==> config.mk <==
export PLATFORM = asap7
export DESIGN_NAME = alu_seq_flat
export DESIGN_NICKNAME = d
export VERILOG_FILES = /design/src/rtl/alu_seq_pkg.sv /design/src/rtl/alu_seq_if.sv /design/src/rtl/alu_seq_muldiv.sv /design/src/rtl/alu_seq.sv /design/src/flat_wrapper.sv
export SDC_FILE = /design/constraint.sdc
export NUM_CORES = 1
export LEC_CHECK = 0
export ABC_AREA = 1
export ABC_CLOCK_PERIOD_IN_PS = 460
export BUFFER_PORTS_ARGS = -buffer_cell BUFx2_ASAP7_75t_R
export CORE_MARGIN = 2.5
export CORE_UTILIZATION = 55
export CORNER = TC
export CTS_CLUSTER_SIZE = 8
export DETAILED_ROUTE_END_ITERATION = 10
export GPL_TIMING_DRIVEN = 1
export PLACE_DENSITY = 0.74
export SLEW_MARGIN = 20
export SYNTH_ARGS = -nofsm -noshare
export SYNTH_HDL_FRONTEND = slang
export SYNTH_SLANG_ARGS = --single-unit
==> constraint.sdc <==
# times in ps, capacitances in fF
create_clock -name clk -period 460 [get_ports clk]
set_input_delay 0 -clock clk [delete_from_list [all_inputs] [get_ports clk]]
set_output_delay 0 -clock clk [all_outputs]
set_load 10 [all_outputs]
==> src/rtl/alu_seq_pkg.sv <==
// alu_seq_pkg: opcodes, FSM states and default width for the sequential ALU.
package alu_seq_pkg;
  localparam int WIDTH_DEF = 32;
  typedef enum logic [3:0] {
    OP_AND = 4'h0,
    OP_OR  = 4'h1,
    OP_NOT = 4'h2,
    OP_NEG = 4'h3,
    OP_ROL = 4'h4,
    OP_ROR = 4'h5,
    OP_MUL = 4'h6,
    OP_DIV = 4'h7
  } op_e;
  typedef enum logic [1:0] {IDLE, RUN, FIX} state_e;
endpackage

==> src/rtl/alu_seq_if.sv <==
// alu_seq_if: request/result bundle between an ALU client and alu_seq.
interface alu_seq_if #(parameter int WIDTH = alu_seq_pkg::WIDTH_DEF);
  logic             start;
  logic [3:0]       op;
  logic [WIDTH-1:0] rb;
  logic [WIDTH-1:0] ry;
  logic             busy;
  logic             done;
  logic [WIDTH-1:0] result_lo;
  logic [WIDTH-1:0] result_hi;
  logic             dbz;
  logic             illegal;
  modport master (output start, op, rb, ry, input busy, done, result_lo, result_hi, dbz, illegal);
  modport slave (input start, op, rb, ry, output busy, done, result_lo, result_hi, dbz, illegal);
endinterface

==> src/rtl/alu_seq_muldiv.sv <==
// alu_seq_muldiv: iterative shift-add multiply / restoring divide on magnitudes, signs applied on output.
module alu_seq_muldiv #(parameter int WIDTH = 32) (
  input  logic             clk,
  input  logic             reset_n,
  input  logic             load,
  input  logic             run,
  input  logic             is_div,
  input  logic [WIDTH-1:0] a,
  input  logic [WIDTH-1:0] b,
  output logic             last,
  output logic [WIDTH-1:0] res_lo,
  output logic [WIDTH-1:0] res_hi
);
  localparam int LW = $clog2(WIDTH);
  logic [2*WIDTH-1:0] p_q, p_d, prod;
  logic [WIDTH-1:0]   m_q, m_d, mag_a, mag_b;
  logic [LW-1:0]      cnt_q, cnt_d;
  logic               div_q, div_d, neg_q, neg_d, sgn_q, sgn_d;
  logic [WIDTH:0]     add_s, sub_s, sh;
  // p holds {accumulator/remainder, multiplier/quotient}; m holds multiplicand/divisor
  always_comb begin
    mag_a = a[WIDTH-1] ? -a : a;
    mag_b = b[WIDTH-1] ? -b : b;
    sh = {p_q[2*WIDTH-1:WIDTH], p_q[WIDTH-1]};
    sub_s = sh - {1'b0, m_q};
    add_s = {1'b0, p_q[2*WIDTH-1:WIDTH]} + (p_q[0] ? {1'b0, m_q} : '0);
    p_d = p_q;
    m_d = m_q;
    cnt_d = cnt_q;
    div_d = div_q;
    neg_d = neg_q;
    sgn_d = sgn_q;
    if (load) begin
      p_d = {{WIDTH{1'b0}}, is_div ? mag_a : mag_b};
      m_d = is_div ? mag_b : mag_a;
      cnt_d = '0;
      div_d = is_div;
      neg_d = a[WIDTH-1] ^ b[WIDTH-1];
      sgn_d = a[WIDTH-1];
    end else if (run) begin
      p_d = div_q ? (sub_s[WIDTH] ? {sh[WIDTH-1:0], p_q[WIDTH-2:0], 1'b0}
                                  : {sub_s[WIDTH-1:0], p_q[WIDTH-2:0], 1'b1})
                  : {add_s, p_q[WIDTH-1:1]};
      cnt_d = cnt_q + 1'b1;
    end
  end
  always_ff @(posedge clk) begin
    if (!reset_n) begin
      p_q <= '0;
      m_q <= '0;
      cnt_q <= '0;
      div_q <= 1'b0;
      neg_q <= 1'b0;
      sgn_q <= 1'b0;
    end else begin
      p_q <= p_d;
      m_q <= m_d;
      cnt_q <= cnt_d;
      div_q <= div_d;
      neg_q <= neg_d;
      sgn_q <= sgn_d;
    end
  end
  // quotient sign is the operand sign xor; remainder follows the dividend
  always_comb begin
    last = &cnt_q;
    prod = neg_q ? -p_q : p_q;
    res_lo = div_q ? (neg_q ? -p_q[WIDTH-1:0] : p_q[WIDTH-1:0]) : prod[WIDTH-1:0];
    res_hi = div_q ? (sgn_q ? -p_q[2*WIDTH-1:WIDTH] : p_q[2*WIDTH-1:WIDTH]) : prod[2*WIDTH-1:WIDTH];
  end
endmodule

==> src/rtl/alu_seq.sv <==
// alu_seq: sequential ALU; single-cycle logic/rotate ops, iterative signed mul/div.
module alu_seq import alu_seq_pkg::*; #(parameter int WIDTH = WIDTH_DEF) (
  input logic   clk,
  input logic   reset_n,
  alu_seq_if.slave bus
);
  localparam int LW = $clog2(WIDTH);
  state_e           state_q, state_d;
  logic             done_q, done_d, dbz_q, dbz_d, ill_q, ill_d, load, last;
  logic [WIDTH-1:0] lo_q, lo_d, hi_q, hi_d, md_lo, md_hi, lg;
  logic [LW-1:0]    amt, amt_n;
  alu_seq_muldiv #(.WIDTH(WIDTH)) u_muldiv (
    .clk(clk), .reset_n(reset_n), .load(load), .run(state_q == RUN),
    .is_div(bus.op == OP_DIV), .a(bus.rb), .b(bus.ry),
    .last(last), .res_lo(md_lo), .res_hi(md_hi)
  );
  // rotate by the complementary amount fills the wrapped bits; amount 0 gives rb
  always_comb begin
    amt = bus.ry[LW-1:0];
    amt_n = -amt;
    case (bus.op)
      OP_AND:  lg = bus.rb & bus.ry;
      OP_OR:   lg = bus.rb | bus.ry;
      OP_NOT:  lg = ~bus.rb;
      OP_NEG:  lg = -bus.rb;
      OP_ROL:  lg = (bus.rb << amt) | (bus.rb >> amt_n);
      OP_ROR:  lg = (bus.rb >> amt) | (bus.rb << amt_n);
      default: lg = '0;
    endcase
  end
  always_comb begin
    state_d = state_q;
    done_d = 1'b0;
    dbz_d = dbz_q;
    ill_d = ill_q;
    lo_d = lo_q;
    hi_d = hi_q;
    load = 1'b0;
    case (state_q)
      IDLE: if (bus.start) begin
        dbz_d = 1'b0;
        ill_d = 1'b0;
        if (bus.op == OP_MUL || (bus.op == OP_DIV && |bus.ry)) begin
          load = 1'b1;
          state_d = RUN;
        end else begin
          done_d = 1'b1;
          lo_d = (bus.op == OP_DIV) ? '1 : lg;
          hi_d = (bus.op == OP_DIV) ? bus.rb : '0;
          dbz_d = bus.op == OP_DIV;
          ill_d = bus.op[3];
        end
      end
      RUN: state_d = last ? FIX : RUN;
      FIX: begin
        lo_d = md_lo;
        hi_d = md_hi;
        done_d = 1'b1;
        state_d = IDLE;
      end
      default: state_d = IDLE;
    endcase
  end
  always_ff @(posedge clk) begin
    if (!reset_n) begin
      state_q <= IDLE;
      done_q <= 1'b0;
      dbz_q <= 1'b0;
      ill_q <= 1'b0;
      lo_q <= '0;
      hi_q <= '0;
    end else begin
      state_q <= state_d;
      done_q <= done_d;
      dbz_q <= dbz_d;
      ill_q <= ill_d;
      lo_q <= lo_d;
      hi_q <= hi_d;
    end
  end
  assign bus.busy = state_q != IDLE;
  assign bus.done = done_q;
  assign bus.dbz = dbz_q;
  assign bus.illegal = ill_q;
  assign bus.result_lo = lo_q;
  assign bus.result_hi = hi_q;
endmodule

==> src/flat_wrapper.sv <==
// flat-port wrapper written by rule: the top's interface ports become plain ports
module alu_seq_flat import alu_seq_pkg::*;
#(parameter int WIDTH = WIDTH_DEF)
  (clk, reset_n, bus_start, bus_op, bus_rb, bus_ry, bus_busy, bus_done, bus_result_lo, bus_result_hi, bus_dbz, bus_illegal);
  alu_seq_if #(.WIDTH(WIDTH)) bus_i ();
  input logic clk;
  input logic reset_n;
  input wire logic [$bits(bus_i.start)-1:0] bus_start;
  input wire logic [$bits(bus_i.op)-1:0] bus_op;
  input wire logic [$bits(bus_i.rb)-1:0] bus_rb;
  input wire logic [$bits(bus_i.ry)-1:0] bus_ry;
  output wire logic [$bits(bus_i.busy)-1:0] bus_busy;
  output wire logic [$bits(bus_i.done)-1:0] bus_done;
  output wire logic [$bits(bus_i.result_lo)-1:0] bus_result_lo;
  output wire logic [$bits(bus_i.result_hi)-1:0] bus_result_hi;
  output wire logic [$bits(bus_i.dbz)-1:0] bus_dbz;
  output wire logic [$bits(bus_i.illegal)-1:0] bus_illegal;
  assign bus_i.start = bus_start;
  assign bus_i.op = bus_op;
  assign bus_i.rb = bus_rb;
  assign bus_i.ry = bus_ry;
  assign bus_busy = bus_i.busy;
  assign bus_done = bus_i.done;
  assign bus_result_lo = bus_i.result_lo;
  assign bus_result_hi = bus_i.result_hi;
  assign bus_dbz = bus_i.dbz;
  assign bus_illegal = bus_i.illegal;
  alu_seq #(.WIDTH(WIDTH)) u_core (.clk(clk), .reset_n(reset_n), .bus(bus_i));
endmodule
==> run_results.csv, run 1 <==
group,metric,value,unit
run_status,status,"finished clean",
critical_path,worstSetupPathType,"register to register",
drt,wl_m2,4500,um
layout,drive_gt1_share,24.3,%
clock_network,clkLatencyLatePin,86,ps
critical_path,end_kind,"register",
yosys,yosysUniqueCellTypes,40,
layout,antenna_cells,0,
grt,gr-total-overflow,0,
clock_network,cts_buffers,17,
floorplan,core,795,um^2
critical_path,required,522,ps
critical_path,reg2reg_slack,7,ps
drt,wl_per_cell,3.22,um
sta,finalHoldViolCount,0,
grt,grt_pass1_vias,33900,
min_path,hold_path_end,"u_core.bus.result_lo[6]$_SDFFE_PN0P_",
drt,totalWireLength,15000,um
critical_path,r2r-start,"u_core.u_muldiv.m_q[21]$_SDFFE_PN0P_",
floorplan,initial_core_util,55.7,%
grt,grt_pass1_wl,21200,um
grt,grt_max_degree,67,
floorplan,dieWidth,33.4,um
drt,wl_m3,6950,um
critical_path,worstPathMaxFanout,13,
layout,fin_cells,4654,
sta,period_needed,453,ps
yosys,synth-seq-cells,173,
clock_network,cts-root-buf,"BUFx8",
clock_network,cts-htree-levels,4,
power_and_ir_drop,leakagePower,425,nW
critical_path,r2r-end,"u_core.u_muldiv.p_q[63]$_SDFFE_PP0P_",
flow_run,max-cap-violations,0,
clock_network,path_clk_slew,15,ps
sta,post-route-period-util,98.6,%
sta,rsz0062_at_grt,"false",
layout,final_nets,4454,
yosys,syn_nets,4349,
sta,fin_hold_ws,3.24,ps
min_path,hold_class,"input port to register",
placed_design,dp_hpwl,12200,um
drt,viasPerCell,8.58,
clock_network,cts_tree,"done",
drt,drt_iter0_markers,1001,
floorplan,die_area,1110,um^2
layout,layout_common_cells,"NAND2x1 (536), AOI21x1 (496), NOR2x1 (460), AO21x1 (458), OAI21x1 (424)",
floorplan,die_height,33.4,um
sta,tns,0,ps
yosys,synthCells,4276,
grt,track_usage,15.6,%
placed_design,place_congestion,0.693,
drt,first_pass_iters,4,
critical_path,reg2reg_depth,14,
sta,tightest_slew,247,ps
yosys,synth.yosys.seq_area_share,11.4,%
yosys,synthFlopType,"DFFHQNx1",
power_and_ir_drop,power_density,5020,nW/um^2
sta,slew_headroom,22.8,%
yosys,avgSynthCellArea,0.103,um^2
sta,fmax,2210,MHz
sta,setup_violations,0,
drt,route.detailed.drc,0,
placed_design,dp_cells,4516,
min_path,hold-path-cell-count,6,
clock_network,cts_resized,0,
min_path,hp-start,"bus_rb[6]",
placed_design,numPortBuffers,138,
drt,route.m4.wl,2860,um
layout,syn2layout_area_growth,5.77,%
yosys,yosysWarnings,1,
floorplan,rows,104,
yosys,syn_area,442,um^2
floorplan,pin_count,139,
clock_network,clock-sinks,173,
clock_network,clock_path_buffers,2,
sta,slew_viol_final,0,
critical_path,critPathLaunchType,"register",
layout,layout_commonest_cell,"NAND2x1",
sta,fin_skew,10.2,ps
power_and_ir_drop,vdd_ir_drop_max,3.22,mV
drt,antenna_left,0,
drt,via_count,39900,
layout,fill_cells,4638,
critical_path,cp.arrival,515,ps
yosys,async_flop_share,0,%
[synthesized netlist by cell type (9+ instances only)]
master / instances / share of area, %
NAND3x1: 34 / 1.2
BUFx3: 27 / 0.53
AOI22x1: 35 / 1.2
DFFHQNx1: 173 / 11
OR3x1: 89 / 1.8
AO21x1: 458 / 9.1
INVx1: 421 / 4.2
BUFx2: 254 / 4.2
OR4x1: 10 / 0.23
AOI211x1: 18 / 0.71
OAI21x1: 424 / 11
XOR2x2: 121 / 4.4
OAI22x1: 10 / 0.33
INVx2: 10 / 0.13
AND3x1: 82 / 1.6
AND2x2: 221 / 4.4
NOR3x1: 23 / 0.83
NAND2x1: 536 / 11
XNOR2x2: 44 / 1.6
OR2x2: 19 / 0.38
AO221x1: 20 / 0.66
AND4x1: 29 / 0.67
AOI221x1: 9 / 0.42
OA21x2: 203 / 4.7
NOR2x1: 460 / 9.1
AOI21x1: 496 / 13
[layer usage]
metal | up-vias | global-route usage, % | share of wire, %
M7 | - | 0 | 0
M6 | 0 | 0 | 0.020
M5 | 8 | 4.30 | 4.3
M4 | 444 | 8.00 | 19
M3 | 3752 | 30.5 | 46
M2 | 21300 | 33.2 | 30
M1 | 14500 | - | -
[report_power, final]
group          internal, mW  switching, mW  total (mW)  leakage (nW)
sequential            0.480         0.0272       0.507          38.6
clock                 0.329          0.230       0.560          12.3
combinational         0.473          0.807        1.28           374
total                  1.28           1.06        2.35           425
[cells by family (layout without fill, tap and decap cells)]
group,count (synthesis),in the layout,share of synthesized area (%)
fa+ha+maj,4,4,0.152
simple gates,1523,1523,31.5
flops,173,173,11.4
compound gates,1684,1684,41.6
buf+inv,727,844,9.43
xor+xnor,165,165,5.98
[per-stage QoR]
stage	util (%)	instance area (um^2)	worst slack [ps]	total power, mW
after floorplan	-	442	59.4	1.57
after global placement	56.8	451	28.3	1.75
after detailed placement	56.8	451	24.3	1.76
after CTS	58.9	468	17.4	2.32
after global routing	58.9	468	2.38	2.39
final	58.9	468	6.51	2.35
[critical path, cell delays in order (launching register included)]
cell and delay [ps]:
DFFHQNx1 66, INVx1 42, NAND2x1 30, NAND2x1 32, NOR2x1 30, NAND2x1 31
OAI21x1 14, AOI21x1 20, NAND2x1 13, XOR2x2 49, BUFx3 41, NAND2x1 16
AOI21x1 14, NAND2x1 14, AOI21x1 13
[registers in the layout, indices dropped and copies added (netlist names), 2 cells and up]
signal and flops:
u_core.state_q 2, u_core.u_muldiv.cnt_q 5, u_core.bus.result_hi 32, u_core.u_muldiv.p_q 64, u_core.bus.result_lo 32, u_core.u_muldiv.m_q 32
[worst max path at each step]
| stage | start | endpoint | cells after the start |
|---|---|---|---|
| after global placement | u_core.u_muldiv.m_q[21]$_SDFFE_PN0P_ | u_core.u_muldiv.p_q[61]$_SDFFE_PP0P_ | 13 |
| final | u_core.u_muldiv.m_q[21]$_SDFFE_PN0P_ | u_core.u_muldiv.p_q[63]$_SDFFE_PP0P_ | 14 |
| after detailed placement | u_core.u_muldiv.m_q[21]$_SDFFE_PN0P_ | u_core.u_muldiv.p_q[61]$_SDFFE_PP0P_ | 13 |
| after global routing | u_core.u_muldiv.m_q[21]$_SDFFE_PN0P_ | u_core.u_muldiv.p_q[63]$_SDFFE_PP0P_ | 14 |
| after CTS | u_core.u_muldiv.m_q[21]$_SDFFE_PN0P_ | u_core.u_muldiv.p_q[63]$_SDFFE_PP0P_ | 14 |
| after floorplan | u_core.u_muldiv.p_q[31]$_SDFFE_PN0P_ | u_core.u_muldiv.p_q[51]$_SDFFE_PP0P_ | 14 |
[timing repair]
action / in CTS / in global routing
endpoints found under the setup margin: 0 / 0
hold endpoints to repair: 70 / 0
hold buffers: 107 / 0
setup buffers: 0 / 0
[area by class of cell]
class | count | area, um^2 | area share, %
Clock inverter | 11 | 2.35 | 0.502
Multi-Input combinational cell | 3376 | 350 | 74.8
Inverter | 432 | 19.3 | 4.12
Sequential cell | 173 | 50.5 | 10.8
Clock buffer | 20 | 6.62 | 1.41
Tap cell | 261 | 7.61 | 1.63
Timing Repair Buffer | 381 | 31.4 | 6.71
Power figures use the tool's default switching activity.
==> inputs of run 2 (changes only) <==
Settings changed: RECOVER_POWER from default to 50.
==> run 2 against run 1 <==
Against the previous run: cell count is the same; via count is essentially flat; register-to-register slack lost 3 ps; sequential power is essentially flat; critical path depth is the same; combinational power is essentially flat; clock power is essentially flat; sequential share of layout area is essentially flat; routed wire length is essentially flat; count of clock-buffer cells in the layout is the same; largest cell class unchanged; largest power group unchanged.
==> run_results.csv, run 2 (synthesis results as in run 1) <==
group,metric,value,unit
flow_run,max-cap-violations,0,
sta,period_needed,456,ps
sta,tightest_slew,297,ps
critical_path,cp.arrival,517,ps
floorplan,initial_core_util,55.7,%
clock_network,cts-htree-levels,4,
grt,track_usage,15.6,%
grt,grt_pass1_vias,33900,
power_and_ir_drop,clockPowerShare,23.8,%
critical_path,end_kind,"register",
critical_path,worstSetupPathType,"register to register",
sta,tns,0,ps
layout,top_register,"u_core.u_muldiv.p_q",
clock_network,clock-sinks,173,
sta,slew_viol_final,0,
layout,layout_common_cells,"NAND2x1 (540), AOI21x1 (496), NOR2x1 (461), AO21x1 (458), OAI21x1 (424)",
power_and_ir_drop,p_int,1.28,mW
floorplan,core,795,um^2
layout,largest_reg_flops,64,
run_status,status,"finished clean",
power_and_ir_drop,leakagePower,424,nW
grt,gr-total-overflow,0,
drt,via_count,39900,
clock_network,post-cts-setup-buffer-count,0,
power_and_ir_drop,combPwrFrac,54.6,%
drt,wl_per_cell,3.22,um
placed_design,dp_hpwl,12200,um
critical_path,critPathLaunchType,"register",
layout,syn2layout_area_growth,5.68,%
drt,route.detailed.drc,0,
clock_network,ctsHoldBuffers,107,
drt,totalWireLength,15000,um
clock_network,cts_tree,"done",
critical_path,required,521,ps
sta,fmax,2190,MHz
sta,fin_skew,10.9,ps
layout,final_nets,4454,
floorplan,die_height,33.4,um
floorplan,die_area,1110,um^2
drt,antenna_left,0,
grt,grt_pass1_wl,21200,um
drt,first_pass_iters,6,
sta,slew_headroom,7.22,%
layout,drive_gt1_share,24.2,%
sta,finalHoldViolCount,0,
critical_path,slowest_stage,"DFFHQNx1",
clock_network,clock_path_buffers,2,
sta,rsz0062_at_grt,"false",
drt,drt_iter0_markers,944,
critical_path,crit_top_cell,"NAND2x1",
critical_path,crit_buf_inv,2,
clock_network,cts_buffers,17,
critical_path,cp_top_family,"simple AND/OR/NAND/NOR gates",
power_and_ir_drop,p_seq_share,21.6,%
power_and_ir_drop,sw_frac_of_total,45.3,%
grt,grt_max_degree,67,
clock_network,cts_resized,0,
floorplan,pin_count,139,
layout,utilization,58.8,%
clock_network,clkLatencyLatePin,87,ps
power_and_ir_drop,power_density,5020,nW/um^2
drt,viasPerCell,8.58,
floorplan,rows,104,
critical_path,critical-path-max-stage-delay,67,ps
sta,setup_violations,0,
sta,fin_hold_ws,3.13,ps
clock_network,path_clk_slew,15,ps
clock_network,cts-root-buf,"BUFx8",
layout,layout_commonest_cell,"NAND2x1",
power_and_ir_drop,vdd_ir_drop_max,3.21,mV
floorplan,dieWidth,33.4,um
critical_path,crit_chain,"INVx1 > NAND2x1 > NAND2x1 > NOR2x1 > NAND2x1 > OAI21x1 > AOI21x1 > NAND2x1 > XOR2x2 > BUFx3 > NAND2x1 > AOI21x1 > NAND2x1 > AOI21x1",
sta,post-route-period-util,99.1,%
power_and_ir_drop,p_switching,1.06,mW
placed_design,numPortBuffers,138,
layout,antenna_cells,0,
critical_path,worstPathMaxFanout,13,
placed_design,place_congestion,0.693,
min_path,hold_class,"input port to register",
run 2: changes by cell type in the layout (fill, tap and decap cells not counted):
cell     before  now
BUFx2       245  248
BUFx3       110  108
BUFx6f       24   23
NAND2x1     536  540
NAND2x2       8    4
NOR2x1      460  461
NOR2x2        8    7
run 2: final cells by class:
| cell class | count | area, um^2 |
|---|---|---|
| sequential | 173 | 50.5 |
| clock buffer | 20 | 6.62 |
| fill | 4642 | 327 |
| multi-input combinational | 3376 | 350 |
| clock inverter | 11 | 2.35 |
| inverter | 432 | 19.3 |
| timing repair buffer | 381 | 31.3 |
| tap | 261 | 7.61 |
run 2: power by group through the flow:
stage	Sequential (mW)	Clock (mW)	Combinational (mW)
2_1_floorplan	0.510	0	1.06
3_3_place_gp	0.520	0	1.23
3_5_place_dp	0.520	0	1.24
4_1_cts	0.507	0.557	1.26
5_1_grt	0.508	0.571	1.31
6_report	0.507	0.559	1.28
run 2: worst reg2reg max path: stages, from the launching register on:
cell and delay, ps:
DFFHQNx1 67, INVx1 43, NAND2x1 31, NAND2x1 32, NOR2x1 31, NAND2x1 31, OAI21x1 14, AOI21x1 20
NAND2x1 13, XOR2x2 49, BUFx3 41, NAND2x1 18, AOI21x1 15, NAND2x1 14, AOI21x1 13
run 2: worst paths after layout:
check / startpoint / to / slack [ps] / cells past startpoint
hold / removal: bus_rb[6] / u_core.bus.result_lo[6]$_SDFFE_PN0P_ / 3 / 6
setup / recovery: u_core.u_muldiv.m_q[21]$_SDFFE_PN0P_ / u_core.u_muldiv.p_q[63]$_SDFFE_PP0P_ / 4 / 14
setup reg to reg: u_core.u_muldiv.m_q[21]$_SDFFE_PN0P_ / u_core.u_muldiv.p_q[63]$_SDFFE_PP0P_ / 4 / 14
hold reg to reg: u_core.bus.result_hi[0]$_SDFFE_PN0P_ / u_core.bus.result_hi[0]$_SDFFE_PN0P_ / 59 / 1
run 2: stage by stage:
step                      instance area, um^2  total power, mW  cells  setup slack, ps
after global placement                    451             1.75   4516             28.3
after floorplan                           442             1.57   4276             59.4
after detailed placement                  451             1.76   4516             24.3
after global routing                      468             2.39   4654             2.33
after CTS                                 468             2.32   4654             17.4
final                                     468             2.35   4654             3.98
run 2: routing by layer:
layer  global-route usage [%]  wire [um]  up-vias
M5                       4.30        654       18
M4                       8.00       2830      453
M6                          0         12        0
M7                          0          0        -
M2                       33.2       4520    21300
M3                       30.5       6960     3709
M1                          -          -    14500
==> inputs of run 3 (changes only) <==
Settings changed: CORE_UTILIZATION 55 to 40, CTS_CLUSTER_DIAMETER from default to 50, PLACE_DENSITY 0.74 to default.
==> run 3 against run 2 <==
Against the previous run: maximum frequency grew 2.9%; cell count increased by 0.95%; combinational power about the same; sequential cell count did not move; global-route usage is 2.8 points lower; register-to-register slack improved by 13 ps; total power shrank 1.3%; die area rose by 31%; sequential share of layout area hardly changed.
==> run_results.csv, run 3 (synthesis results as in run 1) <==
group,metric,value,unit
floorplan,die_height,38.3,um
clock_network,cts_buffers,17,
drt,drt_iter0_markers,742,
flow_run,max-cap-violations,0,
layout,drive_gt1_share,24.2,%
floorplan,rows,122,
layout,antenna_cells,0,
layout,utilization,42.9,%
drt,totalWireLength,16300,um
grt,grt_pass1_vias,33600,
placed_design,place_congestion,0.675,
floorplan,dieWidth,38.3,um
clock_network,path_clk_slew,16,ps
min_path,hold_class,"input port to register",
layout,top_register,"u_core.u_muldiv.p_q",
critical_path,end_kind,"register",
clock_network,clock_path_buffers,2,
grt,track_usage,12.8,%
layout,syn2layout_area_growth,6.04,%
sta,tightest_slew,309,ps
critical_path,worstSetupPathType,"register to register",
drt,viasPerCell,8.56,
power_and_ir_drop,vdd_ir_drop_max,3.22,mV
floorplan,initial_core_util,40.4,%
power_and_ir_drop,power_density,4940,nW/um^2
drt,first_pass_iters,4,
floorplan,pin_count,139,
clock_network,cts-root-buf,"BUFx8",
sta,period_needed,443,ps
power_and_ir_drop,leakagePower,424,nW
floorplan,die_area,1460,um^2
drt,route.detailed.drc,0,
placed_design,numPortBuffers,138,
layout,final_nets,4452,
clock_network,cts_tree,"done",
grt,grt_max_degree,67,
critical_path,reg2reg_slack,17,ps
sta,finalHoldViolCount,0,
layout,largest_reg_flops,64,
sta,fin_skew,11.8,ps
drt,wl_per_cell,3.47,um
sta,fmax,2260,MHz
grt,grt_pass1_wl,22500,um
critical_path,required,520,ps
sta,rsz0062_at_grt,"false",
placed_design,dp_hpwl,13300,um
critical_path,critPathLaunchType,"register",
clock_network,cts-htree-levels,4,
sta,setup_violations,0,
clock_network,clock-sinks,173,
clock_network,clkLatencyLatePin,88,ps
critical_path,cp.arrival,503,ps
sta,tns,0,ps
sta,slew_headroom,3.52,%
sta,slew_viol_final,0,
run_status,status,"finished clean",
drt,antenna_left,0,
sta,post-route-period-util,96.4,%
critical_path,worstPathMaxFanout,11,
floorplan,core,1090,um^2
drt,via_count,40200,
grt,gr-total-overflow,0,
layout,layout_common_cells,"NAND2x1 (540), AOI21x1 (496), NOR2x1 (460), AO21x1 (458), OAI21x1 (424)",
layout,layout_commonest_cell,"NAND2x1",
-- run 3: cell types whose count changed in the layout (fill, tap and decap cells not counted), sizes merged --
cell | before | now
BUF | 401 | 397
CKINVDC | 5 | 8
-- run 3: worst max-delay path, stage by stage, from the launching register on --
cell	delay [ps]
DFFHQNx1	68
INVx1	35
NAND2x1	15
NAND2x1	24
NOR2x1	31
NAND2x1	32
NOR2x1	25
AOI21x1	24
NAND2x1	14
XOR2x2	60
BUFx3	42
AO21x1	24
OAI21x1	11
AOI21x1	12
-- run 3: power breakdown --
| group | switching [mW] | internal (mW) |
|---|---|---|
| Sequential | 0.0277 | 0.480 |
| Clock | 0.244 | 0.283 |
| Combinational | 0.811 | 0.471 |
-- run 3: area by class of cell --
type / count / area (um^2)
clock buffer: 18 / 5.51
clock inverter: 14 / 3.48
fill: 6145 / 625
inverter: 432 / 19.2
multi-input combinational: 3376 / 350
sequential: 173 / 50.5
tap: 306 / 8.92
timing repair buffer: 379 / 31.5
-- run 3: repair_timing --
item                                    4_1_cts  5_1_grt
setup buffers                                 0        0
endpoints found under the hold margin        73        0
endpoints found under the setup margin        0        2
resized for setup                             0        1
hold buffers                                 92        0
-- run 3: layer usage --
metal	vias up	wire length, um	track usage [%]	share of wire, %
M7	-	3	0	0.018
M6	2	16	0	0.098
M5	12	495	2.69	3.0
M4	312	2460	5.46	15
M3	3350	7500	24.8	46
M2	22100	5810	29.2	36
M1	14400	-	-	-
-- run 3: path summary, 6_finish.rpt --
check	startpoint	cells after the start	endpoint
setup / recovery	u_core.u_muldiv.m_q[24]$_SDFFE_PN0P_	13	u_core.u_muldiv.p_q[32]$_SDFFE_PP0P_
hold / removal	bus_rb[1]	5	u_core.bus.result_hi[1]$_SDFFE_PN0P_
setup reg to reg	u_core.u_muldiv.m_q[24]$_SDFFE_PN0P_	13	u_core.u_muldiv.p_q[32]$_SDFFE_PP0P_
hold reg to reg	u_core.bus.result_hi[0]$_SDFFE_PN0P_	1	u_core.bus.result_hi[0]$_SDFFE_PN0P_
-- run 3: through the flow --
step	total power [mW]	setup slack (ps)	std cells	hold slack (ps)	instance area [um^2]
floorplan	1.57	59.4	4276	7.82	442
global placement	1.77	27.5	4574	38.3	454
detailed placement	1.77	24.7	4574	38.3	454
CTS	2.30	14.0	4698	0.271	470
global route	2.37	4.55	4698	0.771	469
finish	2.32	16.7	4698	2.76	469
